<file path="config.mk">
export PLATFORM = ihp-sg13g2
export DESIGN_NAME = byte_serial_alu_sequencer_flat
export DESIGN_NICKNAME = d
export VERILOG_FILES = /design/src/rtl/alu_pkg.sv /design/src/rtl/byte_serial_alu_sequencer_if.sv /design/src/rtl/bit8_look_ahead_carry_adder.sv /design/src/rtl/byte_serial_alu_sequencer.sv /design/src/flat_wrapper.sv
export SDC_FILE = /design/constraint.sdc
export NUM_CORES = 1
export LEC_CHECK = 0
export BUFFER_PORTS_ARGS = -buffer_cell sg13g2_buf_2
export CAP_MARGIN = 15
export CORE_ASPECT_RATIO = 0.9
export CORE_MARGIN = 35
export CORE_UTILIZATION = 48
export CTS_CLUSTER_DIAMETER = 50
export DETAILED_ROUTE_END_ITERATION = 6
export GPL_TIMING_DRIVEN = 0
export PLACE_DENSITY = 0.76
export SYNTH_ARGS = -nofsm -noshare
export SYNTH_HDL_FRONTEND = slang
export SYNTH_SLANG_ARGS = --single-unit
</file>
<file path="constraint.sdc">
create_clock -name clk -period 6 [get_ports clk]
set_input_delay 0 -clock clk [delete_from_list [all_inputs] [get_ports clk]]
set_output_delay 0 -clock clk [all_outputs]
set_load 0.01 [all_outputs]
</file>
<file path="src/rtl/alu_pkg.sv">
// Shared definitions for the byte-serial ALU sequencer.
//   SLICE_W : width of the reused adder slice (one byte)
//   op_e    : operation codes carried on op_in (reserved codes execute as ADD)
//   state_e : sequencer FSM encodings
package alu_pkg;

  localparam int SLICE_W = 8;

  typedef enum logic [2:0] {
    OP_ADD = 3'd0,
    OP_SUB = 3'd1,
    OP_AND = 3'd2,
    OP_OR  = 3'd3,
    OP_XOR = 3'd4
  } op_e;

  typedef enum logic [1:0] {
    IDLE = 2'd0,
    RUN  = 2'd1,
    DONE = 2'd2
  } state_e;

endpackage

</file>
<file path="src/rtl/byte_serial_alu_sequencer_if.sv">
// Request/result bundle of the byte-serial ALU.
//   master : issue side (drives request, consumes result)
//   slave  : the ALU sequencer
// Request : in_valid/in_ready handshake with op_in, A_in, B_in.
// Result  : out_valid/out_ready handshake with R_out and C/V/Z/N flags.
// busy_out reports that the sequencer is not idle.
interface byte_serial_alu_sequencer_if
  import alu_pkg::*;
#(
  parameter int NUM_BYTES = 4
);
  localparam int W = SLICE_W * NUM_BYTES;

  logic         in_valid;
  logic         in_ready;
  logic [2:0]   op_in;
  logic [W-1:0] A_in;
  logic [W-1:0] B_in;
  logic         out_valid;
  logic         out_ready;
  logic [W-1:0] R_out;
  logic         C_out;
  logic         V_out;
  logic         Z_out;
  logic         N_out;
  logic         busy_out;

  modport master (
    output in_valid, op_in, A_in, B_in, out_ready,
    input  in_ready, out_valid, R_out, C_out, V_out, Z_out, N_out, busy_out
  );

  modport slave (
    input  in_valid, op_in, A_in, B_in, out_ready,
    output in_ready, out_valid, R_out, C_out, V_out, Z_out, N_out, busy_out
  );

endinterface

</file>
<file path="src/rtl/bit8_look_ahead_carry_adder.sv">
// One byte slice: carry-lookahead adder plus bitwise AND/OR/XOR outputs.
//   A_in, B_in : byte operands
//   C_in       : carry into bit 0
//   S_out      : A + B + C_in (low byte)
//   C_out      : carry out of bit 7
//   AND_out, OR_out, XOR_out : bitwise results
module bit8_look_ahead_carry_adder
  import alu_pkg::*;
(
  input  logic [SLICE_W-1:0] A_in,
  input  logic [SLICE_W-1:0] B_in,
  input  logic               C_in,
  output logic [SLICE_W-1:0] S_out,
  output logic               C_out,
  output logic [SLICE_W-1:0] AND_out,
  output logic [SLICE_W-1:0] OR_out,
  output logic [SLICE_W-1:0] XOR_out
);

  logic [SLICE_W-1:0] g;
  logic [SLICE_W-1:0] p;
  logic [SLICE_W:0]   c;

  assign g = A_in & B_in;
  assign p = A_in ^ B_in;

  // Each carry is a flat sum of generate terms gated by the propagate chain
  // below it, so no carry depends on a lower computed carry.
  always_comb begin
    logic run_p;
    run_p = 1'b0;
    c     = '0;
    c[0]  = C_in;
    for (int i = 0; i < SLICE_W; i++) begin
      c[i+1] = g[i];
      run_p  = p[i];
      for (int j = i - 1; j >= 0; j--) begin
        c[i+1] = c[i+1] | (run_p & g[j]);
        run_p  = run_p & p[j];
      end
      c[i+1] = c[i+1] | (run_p & C_in);
    end
  end

  genvar gi;
  generate
    for (gi = 0; gi < SLICE_W; gi++) begin : g_sum
      assign S_out[gi] = p[gi] ^ c[gi];
    end
  endgenerate

  assign C_out   = c[SLICE_W];
  assign AND_out = g;
  assign OR_out  = A_in | B_in;
  assign XOR_out = p;

endmodule

</file>
<file path="src/rtl/byte_serial_alu_sequencer.sv">
// Multi-cycle ALU that runs a W-bit ADD/SUB/AND/OR/XOR through a single
// byte slice, least significant byte first, chaining the carry in a register.
//   clk  : rising-edge clock
//   rst  : synchronous active-high reset
//   bus  : request/result interface (slave modport)
// out_valid rises NUM_BYTES cycles after a request is accepted and the
// result/flags are held until out_ready.
module byte_serial_alu_sequencer
  import alu_pkg::*;
#(
  parameter int NUM_BYTES = 4
)(
  input  logic                        clk,
  input  logic                        rst,
  byte_serial_alu_sequencer_if.slave  bus
);

  localparam int W     = SLICE_W * NUM_BYTES;
  localparam int IDX_W = (NUM_BYTES > 1) ? $clog2(NUM_BYTES) : 1;

  state_e             state_reg;
  logic [IDX_W-1:0]   idx_reg;
  logic               carry_reg;
  logic [2:0]         op_reg;
  logic [W-1:0]       a_reg;
  logic [W-1:0]       b_reg;     // already inverted for SUB
  logic [W-1:0]       r_reg;
  logic               c_flag_reg;
  logic               v_flag_reg;
  logic               z_flag_reg;
  logic               n_flag_reg;
  logic               out_valid_reg;

  logic [SLICE_W-1:0] a_bytes [NUM_BYTES];
  logic [SLICE_W-1:0] b_bytes [NUM_BYTES];
  logic [SLICE_W-1:0] sum_byte, and_byte, or_byte, xor_byte, res_byte;
  logic               slice_c;
  logic [W-1:0]       r_next;    // r_reg with the current byte merged in
  logic               is_logic;
  logic               last_byte;

  genvar gi;
  generate
    for (gi = 0; gi < NUM_BYTES; gi++) begin : g_bytes
      assign a_bytes[gi] = a_reg[gi*SLICE_W +: SLICE_W];
      assign b_bytes[gi] = b_reg[gi*SLICE_W +: SLICE_W];
      assign r_next[gi*SLICE_W +: SLICE_W] =
        (idx_reg == IDX_W'(gi)) ? res_byte : r_reg[gi*SLICE_W +: SLICE_W];
    end
  endgenerate

  bit8_look_ahead_carry_adder u_slice (
    .A_in    (a_bytes[idx_reg]),
    .B_in    (b_bytes[idx_reg]),
    .C_in    (carry_reg),
    .S_out   (sum_byte),
    .C_out   (slice_c),
    .AND_out (and_byte),
    .OR_out  (or_byte),
    .XOR_out (xor_byte)
  );

  assign is_logic  = (op_reg == OP_AND) || (op_reg == OP_OR) || (op_reg == OP_XOR);
  assign last_byte = (idx_reg == IDX_W'(NUM_BYTES - 1));

  // Reserved opcodes fall through to the adder result.
  always_comb begin
    res_byte = sum_byte;
    case (op_reg)
      OP_AND:  res_byte = and_byte;
      OP_OR:   res_byte = or_byte;
      OP_XOR:  res_byte = xor_byte;
      default: res_byte = sum_byte;
    endcase
  end

  always_ff @(posedge clk) begin
    if (rst) begin
      state_reg     <= IDLE;
      idx_reg       <= '0;
      carry_reg     <= 1'b0;
      op_reg        <= 3'd0;
      a_reg         <= '0;
      b_reg         <= '0;
      r_reg         <= '0;
      c_flag_reg    <= 1'b0;
      v_flag_reg    <= 1'b0;
      z_flag_reg    <= 1'b0;
      n_flag_reg    <= 1'b0;
      out_valid_reg <= 1'b0;
    end else begin
      case (state_reg)
        IDLE: begin
          if (bus.in_valid) begin
            a_reg     <= bus.A_in;
            op_reg    <= bus.op_in;
            // SUB is A + ~B + 1: invert B here, inject the +1 as carry-in.
            b_reg     <= (bus.op_in == OP_SUB) ? ~bus.B_in : bus.B_in;
            carry_reg <= (bus.op_in == OP_SUB);
            idx_reg   <= '0;
            state_reg <= RUN;
          end
        end
        RUN: begin
          r_reg     <= r_next;
          carry_reg <= slice_c;
          idx_reg   <= idx_reg + 1'b1;
          if (last_byte) begin
            state_reg     <= DONE;
            out_valid_reg <= 1'b1;
            c_flag_reg    <= is_logic ? 1'b0 : slice_c;
            v_flag_reg    <= is_logic ? 1'b0 :
                             ((a_reg[W-1] == b_reg[W-1]) && (r_next[W-1] != a_reg[W-1]));
            z_flag_reg    <= (r_next == '0);
            n_flag_reg    <= r_next[W-1];
          end
        end
        DONE: begin
          if (bus.out_ready) begin
            out_valid_reg <= 1'b0;
            state_reg     <= IDLE;
          end
        end
        default: state_reg <= IDLE;
      endcase
    end
  end

  assign bus.in_ready  = (state_reg == IDLE) && !rst;
  assign bus.busy_out  = (state_reg != IDLE);
  assign bus.out_valid = out_valid_reg;
  assign bus.R_out     = r_reg;
  assign bus.C_out     = c_flag_reg;
  assign bus.V_out     = v_flag_reg;
  assign bus.Z_out     = z_flag_reg;
  assign bus.N_out     = n_flag_reg;

endmodule

</file>
<file path="src/flat_wrapper.sv">
// flat-port wrapper written by rule: the top's interface ports become plain ports
module byte_serial_alu_sequencer_flat import alu_pkg::*;
#(
  parameter int NUM_BYTES = 4
)
  (clk, rst, bus_in_valid, bus_op_in, bus_A_in, bus_B_in, bus_out_ready, bus_in_ready, bus_out_valid, bus_R_out, bus_C_out, bus_V_out, bus_Z_out, bus_N_out, bus_busy_out);
  byte_serial_alu_sequencer_if #(.NUM_BYTES(NUM_BYTES)) bus_i ();
  input  logic clk;
  input  logic rst;
  input wire logic [$bits(bus_i.in_valid)-1:0] bus_in_valid;
  input wire logic [$bits(bus_i.op_in)-1:0] bus_op_in;
  input wire logic [$bits(bus_i.A_in)-1:0] bus_A_in;
  input wire logic [$bits(bus_i.B_in)-1:0] bus_B_in;
  input wire logic [$bits(bus_i.out_ready)-1:0] bus_out_ready;
  output wire logic [$bits(bus_i.in_ready)-1:0] bus_in_ready;
  output wire logic [$bits(bus_i.out_valid)-1:0] bus_out_valid;
  output wire logic [$bits(bus_i.R_out)-1:0] bus_R_out;
  output wire logic [$bits(bus_i.C_out)-1:0] bus_C_out;
  output wire logic [$bits(bus_i.V_out)-1:0] bus_V_out;
  output wire logic [$bits(bus_i.Z_out)-1:0] bus_Z_out;
  output wire logic [$bits(bus_i.N_out)-1:0] bus_N_out;
  output wire logic [$bits(bus_i.busy_out)-1:0] bus_busy_out;
  assign bus_i.in_valid = bus_in_valid;
  assign bus_i.op_in = bus_op_in;
  assign bus_i.A_in = bus_A_in;
  assign bus_i.B_in = bus_B_in;
  assign bus_i.out_ready = bus_out_ready;
  assign bus_in_ready = bus_i.in_ready;
  assign bus_out_valid = bus_i.out_valid;
  assign bus_R_out = bus_i.R_out;
  assign bus_C_out = bus_i.C_out;
  assign bus_V_out = bus_i.V_out;
  assign bus_Z_out = bus_i.Z_out;
  assign bus_N_out = bus_i.N_out;
  assign bus_busy_out = bus_i.busy_out;
  byte_serial_alu_sequencer #(.NUM_BYTES(NUM_BYTES)) u_core (.clk(clk), .rst(rst), .bus(bus_i));
endmodule
</file>
<file path="ihp-sg13g2_excerpts/config.mk">
# Some lines of ihp-sg13g2/config.mk
# The design's config.mk overrides what is set with ?=.
export DONT_USE_CELLS += \
sg13g2_lgcp_1 \
sg13g2_sighold \
sg13g2_slgcp_1 \
sg13g2_dfrbp_2
export CORE_MARGIN ?= 17.5
export PLACE_DENSITY ?= 0.65
export MIN_ROUTING_LAYER    ?= Metal2
export MAX_ROUTING_LAYER    ?= Metal5
</file>
<file path="ihp-sg13g2_excerpts/tech.lef">
# Some lines of ihp-sg13g2/lef/sg13g2_tech.lef
LAYER Metal2
  TYPE ROUTING ;
  DIRECTION VERTICAL ;
  PITCH 0.48 ;
  WIDTH 0.20 ;
END Metal2
LAYER Metal3
  TYPE ROUTING ;
  DIRECTION HORIZONTAL ;
  PITCH 0.42 ;
  WIDTH 0.20 ;
END Metal3
LAYER Metal4
  TYPE ROUTING ;
  DIRECTION VERTICAL ;
  PITCH 0.48 ;
  WIDTH 0.20 ;
END Metal4
LAYER Metal5
  TYPE ROUTING ;
  DIRECTION HORIZONTAL ;
  PITCH 0.42 ;
  WIDTH 0.20 ;
END Metal5
# Some lines of ihp-sg13g2/lef/sg13g2_stdcell.lef
SITE CoreSite
  CLASS CORE ;
  SIZE 0.48 BY 3.78 ;
END CoreSite
</file>
<file path="ihp-sg13g2_excerpts/setRC.tcl">
# Some lines of ihp-sg13g2/setRC.tcl
# kohm/um and pF/um, for estimates until the routed wires are extracted.
set_layer_rc -layer Metal2 -resistance 2.53519E-03 -capacitance 1.69121E-04
set_layer_rc -layer Metal3 -resistance 1.54329E-03 -capacitance 1.82832E-04
set_layer_rc -layer Metal4 -resistance 6.31424E-04 -capacitance 1.66454E-04
set_layer_rc -layer Metal5 -resistance 6.84051E-04 -capacitance 8.57431E-05
set_wire_rc -signal -resistance 2.07259E-03 -capacitance 1.73072E-04
set_wire_rc -clock -resistance 2.48603E-03 -capacitance 1.44812E-04
</file>
<file path="ihp-sg13g2_excerpts/cells.lib">
/* An excerpt, not the whole library; the values are those that the flow read. It holds, for a
   selection of cell families, the type with the most total area after synthesis (run 1). It also
   covers part of the worst setup path after synthesis (run 1). Delay tables are given for some arcs
   of that path, cut to the rows and columns near its slews and loads. The other tables are samples,
   cut to their first index points. Everything else is left out. */
/* ihp-sg13g2/lib/sg13g2_stdcell_typ_1p20V_25C.lib */
library (sg13g2_stdcell_typ_1p20V_25C) {
  delay_model : table_lookup;
  capacitive_load_unit (1,pf);
  leakage_power_unit : "1pW";
  time_unit : "1ns";
  voltage_unit : "1V";
  nom_temperature : 25;
  nom_voltage : 1.2;
  operating_conditions (sg13g2_stdcell_typ_1p20V_25C) {
    process : 1;
    temperature : 25;
    voltage : 1.2;
  }
  lu_table_template (TIMING_DELAY_7x7ds1) {
    variable_1 : input_net_transition;
    variable_2 : total_output_net_capacitance;
  }
  power_lut_template (passive_POWER_7x1ds1) {
    variable_1 : input_transition_time;
  }
  cell (sg13g2_a21oi_1) {
    area : 9.072;
    cell_leakage_power : 114.477;
    pin (Y) {
      direction : "output";
      function : "!((A1*A2)+B1)";
      max_capacitance : 0.3;
      timing () {
        related_pin : "A1";
        timing_sense : negative_unate;
        timing_type : combinational;
        cell_rise (TIMING_DELAY_7x7ds1) {
          index_1 ("0.0186, 0.0966");
          index_2 ("0.001, 0.0234");
          values ( \
            "0.0469102, 0.178703", \
            "0.0726478, 0.211162" \
          );
        }
      }
    }
    pin (A1) {
      direction : "input";
      capacitance : 0.00301392;
    }
    pin (A2) {
      direction : "input";
      capacitance : 0.00304949;
    }
    pin (B1) {
      direction : "input";
      capacitance : 0.00287829;
    }
  }
  cell (sg13g2_buf_16) {
    area : 45.36;
    pin (X) {
      direction : "output";
      function : "A";
      max_capacitance : 4.8;
      timing () {
        related_pin : "A";
        timing_sense : positive_unate;
        timing_type : combinational;
        cell_rise (TIMING_DELAY_7x7ds1) {
          index_1 ("0.0186, 0.0966, 0.174");
          index_2 ("0.001, 0.3744, 0.624");
          values ( \
            "0.0559696, 0.129942, 0.174003", \
            "0.09361, 0.168776, 0.212744", \
            "0.118026, 0.195208, 0.238981" \
          );
        }
      }
    }
    pin (A) {
      direction : "input";
      capacitance : 0.0170499;
    }
  }
  cell (sg13g2_dfrbpq_1) {
    area : 48.9888;
    cell_leakage_power : 510.516;
    pin (Q) {
      direction : "output";
      function : "IQ";
      max_capacitance : 0.3;
    }
    pin (CLK) {
      direction : "input";
      capacitance : 0.00276968;
      internal_power () {
        rise_power (passive_POWER_7x1ds1) {
          index_1 ("0.0186, 0.0966, 0.174");
          values ( \
            "0.0110468, 0.0106605, 0.0106869" \
          );
        }
      }
    }
    pin (D) {
      direction : "input";
      capacitance : 0.00141962;
    }
    pin (RESET_B) {
      direction : "input";
      capacitance : 0.00508666;
    }
    ff (IQ,IQN) {
      clear : "RESET_B'";
      clocked_on : "CLK";
      next_state : "D";
    }
  }
  cell (sg13g2_mux4_1) {
    area : 38.1024;
    cell_leakage_power : 464.975;
    pin (X) {
      direction : "output";
      function : "(A0*(!S0*!S1))+(A1*(S0*!S1))+(A2*(!S0*S1))+(A3*(S0*S1))";
      max_capacitance : 0.3;
    }
    pin (A0) {
      direction : "input";
      capacitance : 0.0027824;
    }
    pin (A1) {
      direction : "input";
      capacitance : 0.00275974;
    }
    pin (A2) {
      direction : "input";
      capacitance : 0.00278105;
    }
    pin (A3) {
      direction : "input";
      capacitance : 0.00284281;
    }
    pin (S0) {
      direction : "input";
      capacitance : 0.00824878;
    }
    pin (S1) {
      direction : "input";
      capacitance : 0.00501805;
    }
  }
  cell (sg13g2_nand2_1) {
    area : 7.2576;
    cell_leakage_power : 81.2456;
    pin (Y) {
      direction : "output";
      function : "!(A*B)";
      max_capacitance : 0.3;
      timing () {
        related_pin : "A";
        timing_sense : negative_unate;
        timing_type : combinational;
        cell_fall (TIMING_DELAY_7x7ds1) {
          index_1 ("0.0966, 0.174, 0.3294");
          index_2 ("0.001, 0.0234");
          values ( \
            "0.0529312, 0.165599", \
            "0.0657727, 0.201198", \
            "0.083334, 0.257155" \
          );
        }
      }
    }
    pin (A) {
      direction : "input";
      capacitance : 0.00288593;
    }
    pin (B) {
      direction : "input";
      capacitance : 0.00297812;
    }
  }
  cell (sg13g2_nor2_1) {
    area : 7.2576;
    cell_leakage_power : 82.9235;
    pin (Y) {
      direction : "output";
      function : "!(A+B)";
      max_capacitance : 0.3;
    }
    pin (A) {
      direction : "input";
      capacitance : 0.00304068;
    }
    pin (B) {
      direction : "input";
      capacitance : 0.00291906;
    }
  }
  cell (sg13g2_nor3_1) {
    area : 9.072;
    pin (Y) {
      direction : "output";
      function : "!(A+B+C)";
      max_capacitance : 0.3;
      timing () {
        related_pin : "C";
        timing_sense : negative_unate;
        timing_type : combinational;
        cell_fall (TIMING_DELAY_7x7ds1) {
          index_1 ("0.0186, 0.0966, 0.174");
          index_2 ("0.001, 0.0234, 0.039");
          values ( \
            "0.0238641, 0.073307, 0.106512", \
            "0.0474234, 0.119443, 0.155677", \
            "0.0598103, 0.153787, 0.196343" \
          );
        }
      }
    }
    pin (A) {
      direction : "input";
      capacitance : 0.00301098;
    }
    pin (B) {
      direction : "input";
      capacitance : 0.00302226;
    }
    pin (C) {
      direction : "input";
      capacitance : 0.00289876;
    }
  }
  cell (sg13g2_o21ai_1) {
    area : 9.072;
    pin (Y) {
      direction : "output";
      function : "!((A1+A2)*B1)";
      max_capacitance : 0.3;
      timing () {
        related_pin : "A1";
        timing_sense : negative_unate;
        timing_type : combinational;
        cell_rise (TIMING_DELAY_7x7ds1) {
          index_1 ("0.0186, 0.0966");
          index_2 ("0.001, 0.0234, 0.039");
          values ( \
            "0.0668415, 0.223627, 0.330984", \
            "0.0953483, 0.256032, 0.363672" \
          );
        }
      }
    }
    pin (A1) {
      direction : "input";
      capacitance : 0.00337155;
    }
    pin (A2) {
      direction : "input";
      capacitance : 0.0033406;
    }
    pin (B1) {
      direction : "input";
      capacitance : 0.00320963;
    }
  }
  cell (sg13g2_or3_1) {
    area : 12.7008;
    pin (X) {
      direction : "output";
      function : "(A+B+C)";
      max_capacitance : 0.3;
      timing () {
        related_pin : "B";
        timing_sense : positive_unate;
        timing_type : combinational;
        cell_fall (TIMING_DELAY_7x7ds1) {
          index_1 ("0.0186, 0.0966, 0.174");
          index_2 ("0.001, 0.0234");
          values ( \
            "0.128107, 0.203094", \
            "0.156272, 0.231527", \
            "0.177169, 0.254006" \
          );
        }
      }
    }
    pin (A) {
      direction : "input";
      capacitance : 0.00259423;
    }
    pin (B) {
      direction : "input";
      capacitance : 0.00252763;
    }
    pin (C) {
      direction : "input";
      capacitance : 0.00240308;
    }
  }
}
</file>
* Cells and area after synthesis (run 1), for the excerpt's cell types
Instances and area:
- dfrbpq_1 | number 109, area of all instances 5339.8 sq um
- nand2_1 | number 137, area of all instances 994.3 sq um
- nor2_1 | number 118, area of all instances 856.4 sq um
- a21oi_1 | number 85, area of all instances 771.1 sq um
- mux4_1 | number 16, area of all instances 609.6 sq um
- nor3_1 | number 49, area of all instances 444.5 sq um
- o21ai_1 | number 24, area of all instances 217.7 sq um
- buf_16 | number 1, area of all instances 45.4 sq um
- or3_1 | number 3, area of all instances 38.1 sq um
- other types (24) | number 193, area of all instances 1993.6 sq um
- all cells | number 735, area of all instances 11310.6 sq um

* Worst setup path after synthesis (run 1), arc by arc
OpenSTA, ideal clock, no wires.
Launch: kind register to register, clock arrival at the launching flip-flop 0.0000 ns
Arc by arc:
- dfrbpq_1 | timing arc CLK->Q, transitions rise->rise, input slew 0.0000 ns, load 0.0173 pF, cell delay 0.1948 ns, arrival at the output 0.1948 ns
- buf_16 | timing arc A->X, transitions rise->rise, input slew 0.0798 ns, load 0.0682 pF, cell delay 0.0990 ns, arrival at the output 0.2938 ns
- mux4_1 | timing arc S0->X, transitions rise->fall, input slew 0.0333 ns, load 0.0115 pF, cell delay 0.2402 ns, arrival at the output 0.5341 ns
- o21ai_1 | timing arc A1->Y, transitions fall->rise, input slew 0.0645 ns, load 0.0112 pF, cell delay 0.1563 ns, arrival at the output 0.6904 ns
- nand2_1 | timing arc A->Y, transitions rise->fall, input slew 0.1492 ns, load 0.0059 pF, cell delay 0.0899 ns, arrival at the output 0.7802 ns
- a221oi_1 | timing arc B1->Y, transitions fall->rise, input slew 0.0681 ns, load 0.0023 pF, cell delay 0.1240 ns, arrival at the output 0.9043 ns
- buf_1 | timing arc A->X, transitions rise->rise, input slew 0.0998 ns, load 0.0191 pF, cell delay 0.1374 ns, arrival at the output 1.0417 ns
- nor3_1 | timing arc C->Y, transitions rise->fall, input slew 0.0875 ns, load 0.0053 pF, cell delay 0.0581 ns, arrival at the output 1.0998 ns
- or3_1 | timing arc B->X, transitions fall->fall, input slew 0.0416 ns, load 0.0030 pF, cell delay 0.1430 ns, arrival at the output 1.2428 ns
- a221oi_1 | timing arc A2->Y, transitions fall->rise, input slew 0.0344 ns, load 0.0027 pF, cell delay 0.1396 ns, arrival at the output 1.3823 ns
- buf_2 | timing arc A->X, transitions rise->rise, input slew 0.1044 ns, load 0.0179 pF, cell delay 0.1223 ns, arrival at the output 1.5046 ns
- a21oi_1 | timing arc A2->Y, transitions rise->fall, input slew 0.0506 ns, load 0.0052 pF, cell delay 0.0737 ns, arrival at the output 1.5783 ns
- or4_1 | timing arc D->X, transitions fall->fall, input slew 0.0594 ns, load 0.0027 pF, cell delay 0.1609 ns, arrival at the output 1.7393 ns
- a21o_1 | timing arc A1->X, transitions fall->fall, input slew 0.0414 ns, load 0.0030 pF, cell delay 0.1066 ns, arrival at the output 1.8458 ns
- a21oi_1 | timing arc A1->Y, transitions fall->rise, input slew 0.0295 ns, load 0.0014 pF, cell delay 0.0529 ns, arrival at the output 1.8988 ns
At the end point: data arrival time 1.8988 ns, required time 5.8736 ns, slack 3.9748 ns

==> results.toml, run 1 <==
[layout]
final_common_cell = "nand2_1"
layout-drive-gt1-share_pct = 12.3
most-common-layout-cells = "nand2_1, nor2_1, buf_2"
multi_input_area_um2 = 5400
seqCellArea_um2 = 5340
nNetsFinal = 1153
fillers = 1070
fin_util_pct = 67.5
stdcell_area_um2 = 15300
syn_to_final_growth_pct = 35.0
n_antenna_cell = 0

[floorplanning]
core-area_um2 = 22600
rows = 37
io_pins = 110
nWellTaps = 0
dieHeight_um = 216
initial_core_util_pct = 50.0
die_w_um = 232
die_area_um2 = 50000

[power_and_ir_drop]
cellLeakagePower_nw = 566
irDropWorstVdd_mv = 1.75
p_per_area_nw_per_um2 = 125

[timing]
max_slew.worst_pin.slew_ps = 900
report.final.slew_viol_count = 0
drv_fanout = 1
slew_headroom_pct = 64.1
finalHoldViolCount = 0
layout_setup_ws_ps = 2980
fmax_mhz = 331
rsz0062_at_grt = "no"
min_period_over_period_pct = 50.4
finalSetupTns_ps = 0
finalSetupViolations = 0
fin_crit_ps = 3020
skew_ps = 3.23

[logic_synthesis]
synth_seq_area_share_pct = 47.2
syn_avg_cell_area_um2 = 15.4
syn_inst = 735
yosysUniqueCellTypes = 33
synth_area_um2 = 11300
yosys_warnings = 1
synth-seq-cells = 109

[routing]
dr_wl_metal4_um = 1270
wl_per_cell_um = 28.5
num_vias = 6291
drtIter0Drc = 339
final_antenna_net_count = 0
metal2_length_um = 15500
drc_errors = 0
drtPass1Iterations = 5
vias_per_cell = 5.81
wl_metal3_um = 14000
totalWireLength_um = 30900

[critical_path]
critPathLaunchType = "flop"
worstPathRequired_ps = 6170
r2r_cells = 15
reg2reg_to = "u_core.bus.Z_out"
crit_arrival_ps = 3200
crit_path_start = "u_core.idx_reg[0]"
cp_max_fo = 8
r2r_slack_ps = 2980
r2r-start = "u_core.idx_reg[0]"
criticalPathCategory = "flop to flop"
critPathCaptureType = "flop"

[hold_path]
min_to = "u_core.state_reg[0]"
worstHoldPathType = "input port to flop"
hold_depth = 3
min_from = "bus_in_valid"

[clock_tree]
clockBufferDepth = 2
htreeDepth = 4
cts-buffers-inserted = 17
clk_latency_ps = 300
clkTransAtPathRegs_ps = 30
cts_root_buf = "buf_8"
clock_sinks = 109
cts_tree = "done"

[grt]
grt_max_degree = 17
grt_antenna_before_repair = 0
grt_pass1_vias = 6306
grt_first_pass_wirelength_um = 45600
overflow = 0
grt_usage_pct = 8.12

[placement]
place_area_um2 = 13400
place_ws_ps = 3010
hpwl_um = 23900
gp_congestion = 0.534
numPortBuffers = 109

[job]
max_cap_violations = 0

[run_status]
status = "finished, violations left"
violations = "fanout limit"
## how the worst max path moves through the flow
stage,to,slack [ps]
floorplan,u_core.bus.V_out,3970
global placement,u_core.bus.Z_out,3690
detailed placement,u_core.bus.Z_out,3010
CTS,u_core.bus.V_out,2980
global route,u_core.bus.Z_out,2790
finish,u_core.bus.Z_out,2980
## what timing repair did
item,in CTS,in global routing
setup buffers,0,0
gates resized for setup,0,0
hold buffers,68,0
endpoints found under the hold margin,69,0
## Yosys cell counts (all sizes together)
cell type	instances	area, µm²
buf	60	501
dfrbpq	109	5340
and2	10	90.7
o21ai	24	218
nor2b	10	90.7
xor2	33	479
inv	12	65.3
nand2b	8	72.6
or3	3	38.1
nor4	6	76.2
a22oi	10	108
a21o	7	88.9
nand2	137	994
nand3b	1	12.7
nor2	118	856
xnor2	6	87.1
or2	6	54.4
nand3	5	45.4
nor3	49	445
nand4	4	43.5
and3	1	12.7
tiehi	1	7.26
a221oi	8	116
and4	3	43.5
mux4	16	610
a21oi	86	786
or4	2	29.0
## per-layer routing
metal | vias up | part of all wire [%] | global-route usage (%)
Metal4 | 15 | 4.1 | 0.218
Metal5 | - | 0.27 | 0
Metal2 | 2897 | 50 | 20.0
Metal1 | 3163 | - | -
Metal3 | 216 | 45 | 13.0
## through the flow
| step | power [W] | instances | hold slack, ps |
|---|---|---|---|
| 2_1_floorplan | 0.00119 | 843 | 106 |
| 3_3_place_gp | 0.00126 | 952 | 171 |
| 3_5_place_dp | 0.00127 | 995 | 175 |
| 4_1_cts | 0.00191 | 1083 | 56.8 |
| 5_1_grt | 0.00196 | 1083 | 83.6 |
| 6_report | 0.00191 | 1083 | 80.5 |
## critical path, stage by stage, from the launching register on
cell	delay, ps
dfrbpq_1	210
buf_16	90
buf_1	310
buf_4	220
buf_1	340
mux4_1	370
nor2b_1	140
o21ai_1	60
o21ai_1	220
a221oi_1	220
or3_1	190
nand4_1	60
buf_2	120
nand4_1	120
a21o_1	140
o21ai_1	70
## layout make-up
| type | count | area share [%] |
|---|---|---|
| Multi-Input combinational cell | 553 | 35.3 |
| Clock inverter | 3 | 0.107 |
| Clock buffer | 17 | 4.91 |
| Sequential cell | 109 | 35.0 |
| Timing Repair Buffer | 220 | 15.8 |
| Buffer | 60 | 3.28 |
| Tie cell | 109 | 5.18 |
| Inverter | 12 | 0.428 |
## cells by family after synthesis
| family | Yosys count | share of synthesized area (%) |
|---|---|---|
| xor+xnor | 39 | 5.00 |
| compound gates | 135 | 11.6 |
| mux | 16 | 5.39 |
| other cells | 1 | 0.0642 |
| buf+inv | 72 | 5.00 |
| simple gates | 363 | 25.7 |
| flops | 109 | 47.2 |
## power by group
part / internal (W) / switching, W
clock network: 0.000401 / 0.000207
logic: 0.000114 / 0.000139
registers: 0.00103 / 0.0000160
Power figures use the tool's default switching activity.
==> run 2, diff against run 1 <==
Clock period 6 ns to 3.08 ns, I/O delays scaled along.
==> run 2 against run 1 <==
Effect of this change: the run still ends with fanout limit unresolved; die area did not move; critical endpoint unchanged; register-to-register slack worse by 2700 ps; sequential cell count unchanged; sequential share of layout area hardly changed; sequential power is 95% higher.
==> results.toml, run 2 (same netlist as run 1, synthesis figures left out) <==
[routing]
totalWireLength_um = 30900
vias_per_cell = 5.80
drtIter0Drc = 343
num_vias = 6281
drc_errors = 0
wl_per_cell_um = 28.5
drtPass1Iterations = 5
final_antenna_net_count = 0

[critical_path]
cp_num_buf_inv = 5
slowest_stage = "mux4_1"
path_delay_family = "buffers and inverters"
critPathLaunchType = "flop"
cp_max_fo = 8
critPathCaptureType = "flop"
worstPathRequired_ps = 3250
max_stage_delay_ps = 380
crit_chain = "buf_16 -> buf_1 -> buf_4 -> buf_2 -> mux4_1 -> nor2b_1 -> o21ai_1 -> o21ai_1 -> a221oi_1 -> nand3_1 -> nand4_1 -> buf_2 -> nand4_1 -> a21o_1 -> o21ai_1"
criticalPathCategory = "flop to flop"
cpMostUsedCell = "o21ai_1"
crit_arrival_ps = 3020

[timing]
finalHoldViolCount = 0
min_period_over_period_pct = 92.5
skew_ps = 3.17
rsz0062_at_grt = "no"
drv_fanout = 1
layout_setup_ws_ps = 230
report.final.slew_viol_count = 0
finalSetupViolations = 0
fin_crit_ps = 2850
slew_headroom_pct = 63.4
max_slew.worst_pin.slew_ps = 919
fmax_mhz = 351
finalSetupTns_ps = 0

[grt]
grt_usage_pct = 8.12
grt_first_pass_wirelength_um = 45600
grt_pass1_vias = 6306
grt_max_degree = 17
grt_antenna_before_repair = 0
overflow = 0

[layout]
syn_to_final_growth_pct = 35.0
nNetsFinal = 1153
final_cells = 1083
n_antenna_cell = 0
fillers = 1069
fin_util_pct = 67.5
final_common_cell = "nand2_1"
layout-drive-gt1-share_pct = 12.4
most-common-layout-cells = "nand2_1, nor2_1, buf_2"
multi_input_area_um2 = 5400
seqCellArea_um2 = 5340

[clock_tree]
clk_latency_ps = 300
clockBufferDepth = 2
clkTransAtPathRegs_ps = 30
cts_tree = "done"
clock_sinks = 109
cts-buffers-inserted = 17
cts_root_buf = "buf_8"
htreeDepth = 4

[placement]
placed_cells = 995
place_ws_ps = 87.5
hpwl_um = 23900
gp_congestion = 0.534
numPortBuffers = 109

[floorplanning]
core-area_um2 = 22600
dieHeight_um = 216
io_pins = 110
initial_core_util_pct = 50.0
nWellTaps = 0
die_area_um2 = 50000
die_w_um = 232
rows = 37

[run_status]
violations = "fanout limit"
status = "finished, violations left"

[power_and_ir_drop]
p_per_area_nw_per_um2 = 243
irDropWorstVdd_mv = 3.41
cellLeakagePower_nw = 566

[job]
max_cap_violations = 0

[hold_path]
worstHoldPathType = "input port to flop"
==> run 2: cell types whose count changed in the layout (fill, tap and decap cells not counted) <==
cell   previous run  this run
buf_1            98        97
buf_2           111       112
==> run 2: worst paths after layout <==
check                   endpoint              start  slack [ps]  cells past startpoint
max             u_core.bus.Z_out  u_core.idx_reg[0]         230                     15
min          u_core.state_reg[0]       bus_in_valid          80                      3
max reg2reg     u_core.bus.Z_out  u_core.idx_reg[0]         230                     15
min reg2reg     u_core.bus.Z_out   u_core.bus.Z_out         290                      2
==> run 2: worst reg2reg max path: cells and delay by family (launching register included) <==
kind            cells  stage delay (ps)
simple gates        4              440
buf+inv             5              950
flops               1              210
compound gates      5              730
mux                 1              380
==> run 2: power breakdown <==
part	internal (W)	switching (W)	total, W
sequential	0.00200	0.0000309	0.00203
clock	0.000781	0.000404	0.00119
combinational	0.000222	0.000270	0.000493
==> run 2: metal layers <==
layer	vias to the layer above	global-route usage, %	wire (µm)
Metal3	214	13.0	14000
Metal1	3165	-	-
Metal5	-	0	72
Metal4	9	0.218	1250
Metal2	2893	20.0	15600
==> run 2: timing repair <==
action	4_1_cts	5_1_grt
hold endpoints to repair	69	0
setup buffers	0	0
hold buffers	68	0
endpoints found under the setup margin	0	6
gates resized for setup	0	1
==> run 2: layout make-up <==
type | instances | area share, %
Clock buffer | 17 | 4.91
Sequential cell | 109 | 35.0
Tie cell | 109 | 5.18
Buffer | 60 | 3.28
Multi-Input combinational cell | 553 | 35.3
Timing Repair Buffer | 220 | 15.8
Inverter | 12 | 0.428
Clock inverter | 3 | 0.107
==> run 2: metrics by stage <==
step / hold WS, ps / area (µm²) / power (W)
6_report: 79.6 / 15300 / 0.00371
5_1_grt: 83.6 / 15300 / 0.00382
4_1_cts: 56.8 / 15300 / 0.00371
3_5_place_dp: 175 / 13400 / 0.00248
3_3_place_gp: 171 / 13100 / 0.00245
2_1_floorplan: 106 / 12100 / 0.00232
==> run 3, diff against run 2 <==
Settings changed: CORE_UTILIZATION 48 to 50, PLACE_DENSITY 0.76 to 0.79.
==> run 3 against run 2 <==
Effect of this change: the run still ends with fanout limit unresolved; global-route usage rose by 0.13 points; critical path depth did not move; largest power group unchanged; sequential share of layout area barely moved.
==> results.toml, run 3 (same netlist as run 1, synthesis figures left out) <==
[floorplanning]
initial_core_util_pct = 51.1
die_area_um2 = 48600
die_w_um = 229
core-area_um2 = 22200
dieHeight_um = 213
io_pins = 110
nWellTaps = 0
rows = 37

[run_status]
violations = "fanout limit"
status = "finished, violations left"

[job]
max_cap_violations = 0

[timing]
min_period_over_period_pct = 93.8
fmax_mhz = 346
finalHoldViolCount = 0
slew_headroom_pct = 68.2
skew_ps = 8.10
fin_crit_ps = 2890
report.final.slew_viol_count = 0
timing.hold.ws_ps = 33.8
finalSetupTns_ps = 0
rsz0062_at_grt = "no"
drv_fanout = 1
max_slew.worst_pin.slew_ps = 797
finalSetupViolations = 0

[routing]
vias_per_cell = 5.78
wl_metal3_um = 13400
totalWireLength_um = 30700
drc_errors = 0
drtPass1Iterations = 5
maxUsedRoutingLayer = "Metal4"
final_antenna_net_count = 0
dr_wl_metal4_um = 1310
metal2_length_um = 16000
wl_per_cell_um = 28.4
drtIter0Drc = 389
num_vias = 6256

[critical_path]
critical_path_depth = 15
crit_chain = "buf_16 -> buf_1 -> buf_4 -> buf_2 -> mux4_1 -> nor2b_1 -> o21ai_1 -> o21ai_1 -> or3_1 -> a221oi_1 -> buf_2 -> a21oi_1 -> or4_1 -> a21o_1 -> a21oi_1"
r2r_cells = 15
path_delay_family = "buffers and inverters"
max_stage_delay_ps = 380
critPathLaunchType = "flop"
cp_num_buf_inv = 5
criticalPathCategory = "flop to flop"
critPathCaptureType = "flop"
slowest_stage = "mux4_1"
crit_arrival_ps = 3050
worstPathRequired_ps = 3250
cp_max_fo = 8

[layout]
layout-drive-gt1-share_pct = 12.4
n_antenna_cell = 0
stdcell_area_um2 = 15300
final_cells = 1082
fin_util_pct = 68.9
fillers = 1041
syn_to_final_growth_pct = 34.9
final_common_cell = "nand2_1"
most-common-layout-cells = "nand2_1, nor2_1, buf_2"
nNetsFinal = 1152

[clock_tree]
clock_sinks = 109
clk_latency_ps = 300
htreeDepth = 4
cts_tree = "done"
clockBufferDepth = 2
clkTransAtPathRegs_ps = 30
cts_root_buf = "buf_8"
cts-buffers-inserted = 17

[placement]
placed_cells = 995
gp_congestion = 0.535
place_area_um2 = 13400
numPortBuffers = 109
hpwl_um = 23400

[grt]
grt_first_pass_wirelength_um = 45300
overflow = 0
grt_usage_pct = 8.25
grt_max_degree = 17
grt_pass1_vias = 6311
grt_antenna_before_repair = 0

[power_and_ir_drop]
p_per_area_nw_per_um2 = 243
irDropWorstVdd_mv = 5.43
cellLeakagePower_nw = 534

[hold_path]
worstHoldPathType = "input port to flop"
hold_depth = 4
[run 3: cell types whose count changed in the layout (fill, tap and decap cells not counted), sizes merged]
| cell | delta |
|---|---|
| dlygate4sd3 | -1 |
[run 3: final timing paths]
kind | startpoint | endpoint | slack (ps)
max | u_core.idx_reg[0] | u_core.bus.V_out | 190
min | bus_B_in[23] | u_core.b_reg[23] | 30
max reg2reg | u_core.idx_reg[0] | u_core.bus.V_out | 190
min reg2reg | u_core.bus.R_out[25] | u_core.bus.R_out[25] | 300
[run 3: stage by stage]
step	power, W	setup WS, ps
finish	0.00372	190
floorplan	0.00232	1050
global route	0.00381	15.3
CTS	0.00371	42.1
detailed placement	0.00247	65.0
global placement	0.00244	798
[run 3: layer usage]
| layer | up-vias | GRT usage, % |
|---|---|---|
| Metal1 | 3167 | - |
| Metal2 | 2885 | 20.6 |
| Metal3 | 204 | 13.1 |
| Metal4 | 0 | 0.124 |
| Metal5 | - | 0 |
[run 3: cell type report]
cell class	count	area (µm²)	area share (%)
Buffer	60	501	3.28
Clock buffer	17	749	4.91
Clock inverter	3	16.3	0.107
Inverter	12	65.3	0.428
Multi-Input combinational cell	553	5400	35.4
Sequential cell	109	5340	35.0
Tie cell	109	791	5.18
Timing Repair Buffer	219	2400	15.7
[run 3: worst reg2reg max path: cells and delay by family (launching register included)]
family / cells / stage delay (ps)
mux: 1 / 390
simple gates: 3 / 470
flops: 1 / 210
compound gates: 6 / 700
buf+inv: 5 / 1000
[run 3: timing repair]
item | CTS | global route
setup endpoints to repair | 0 | 6
setup buffers | 0 | 0
hold buffers | 67 | 0
gates resized for setup | 0 | 1
endpoints found under the hold margin | 68 | 0
[run 3: report_power, final]
group          switching, W  internal, W  total (W)
logic              0.000269     0.000222   0.000491
registers         0.0000300      0.00200    0.00203
clock network      0.000410     0.000780    0.00119
total              0.000710      0.00300    0.00372
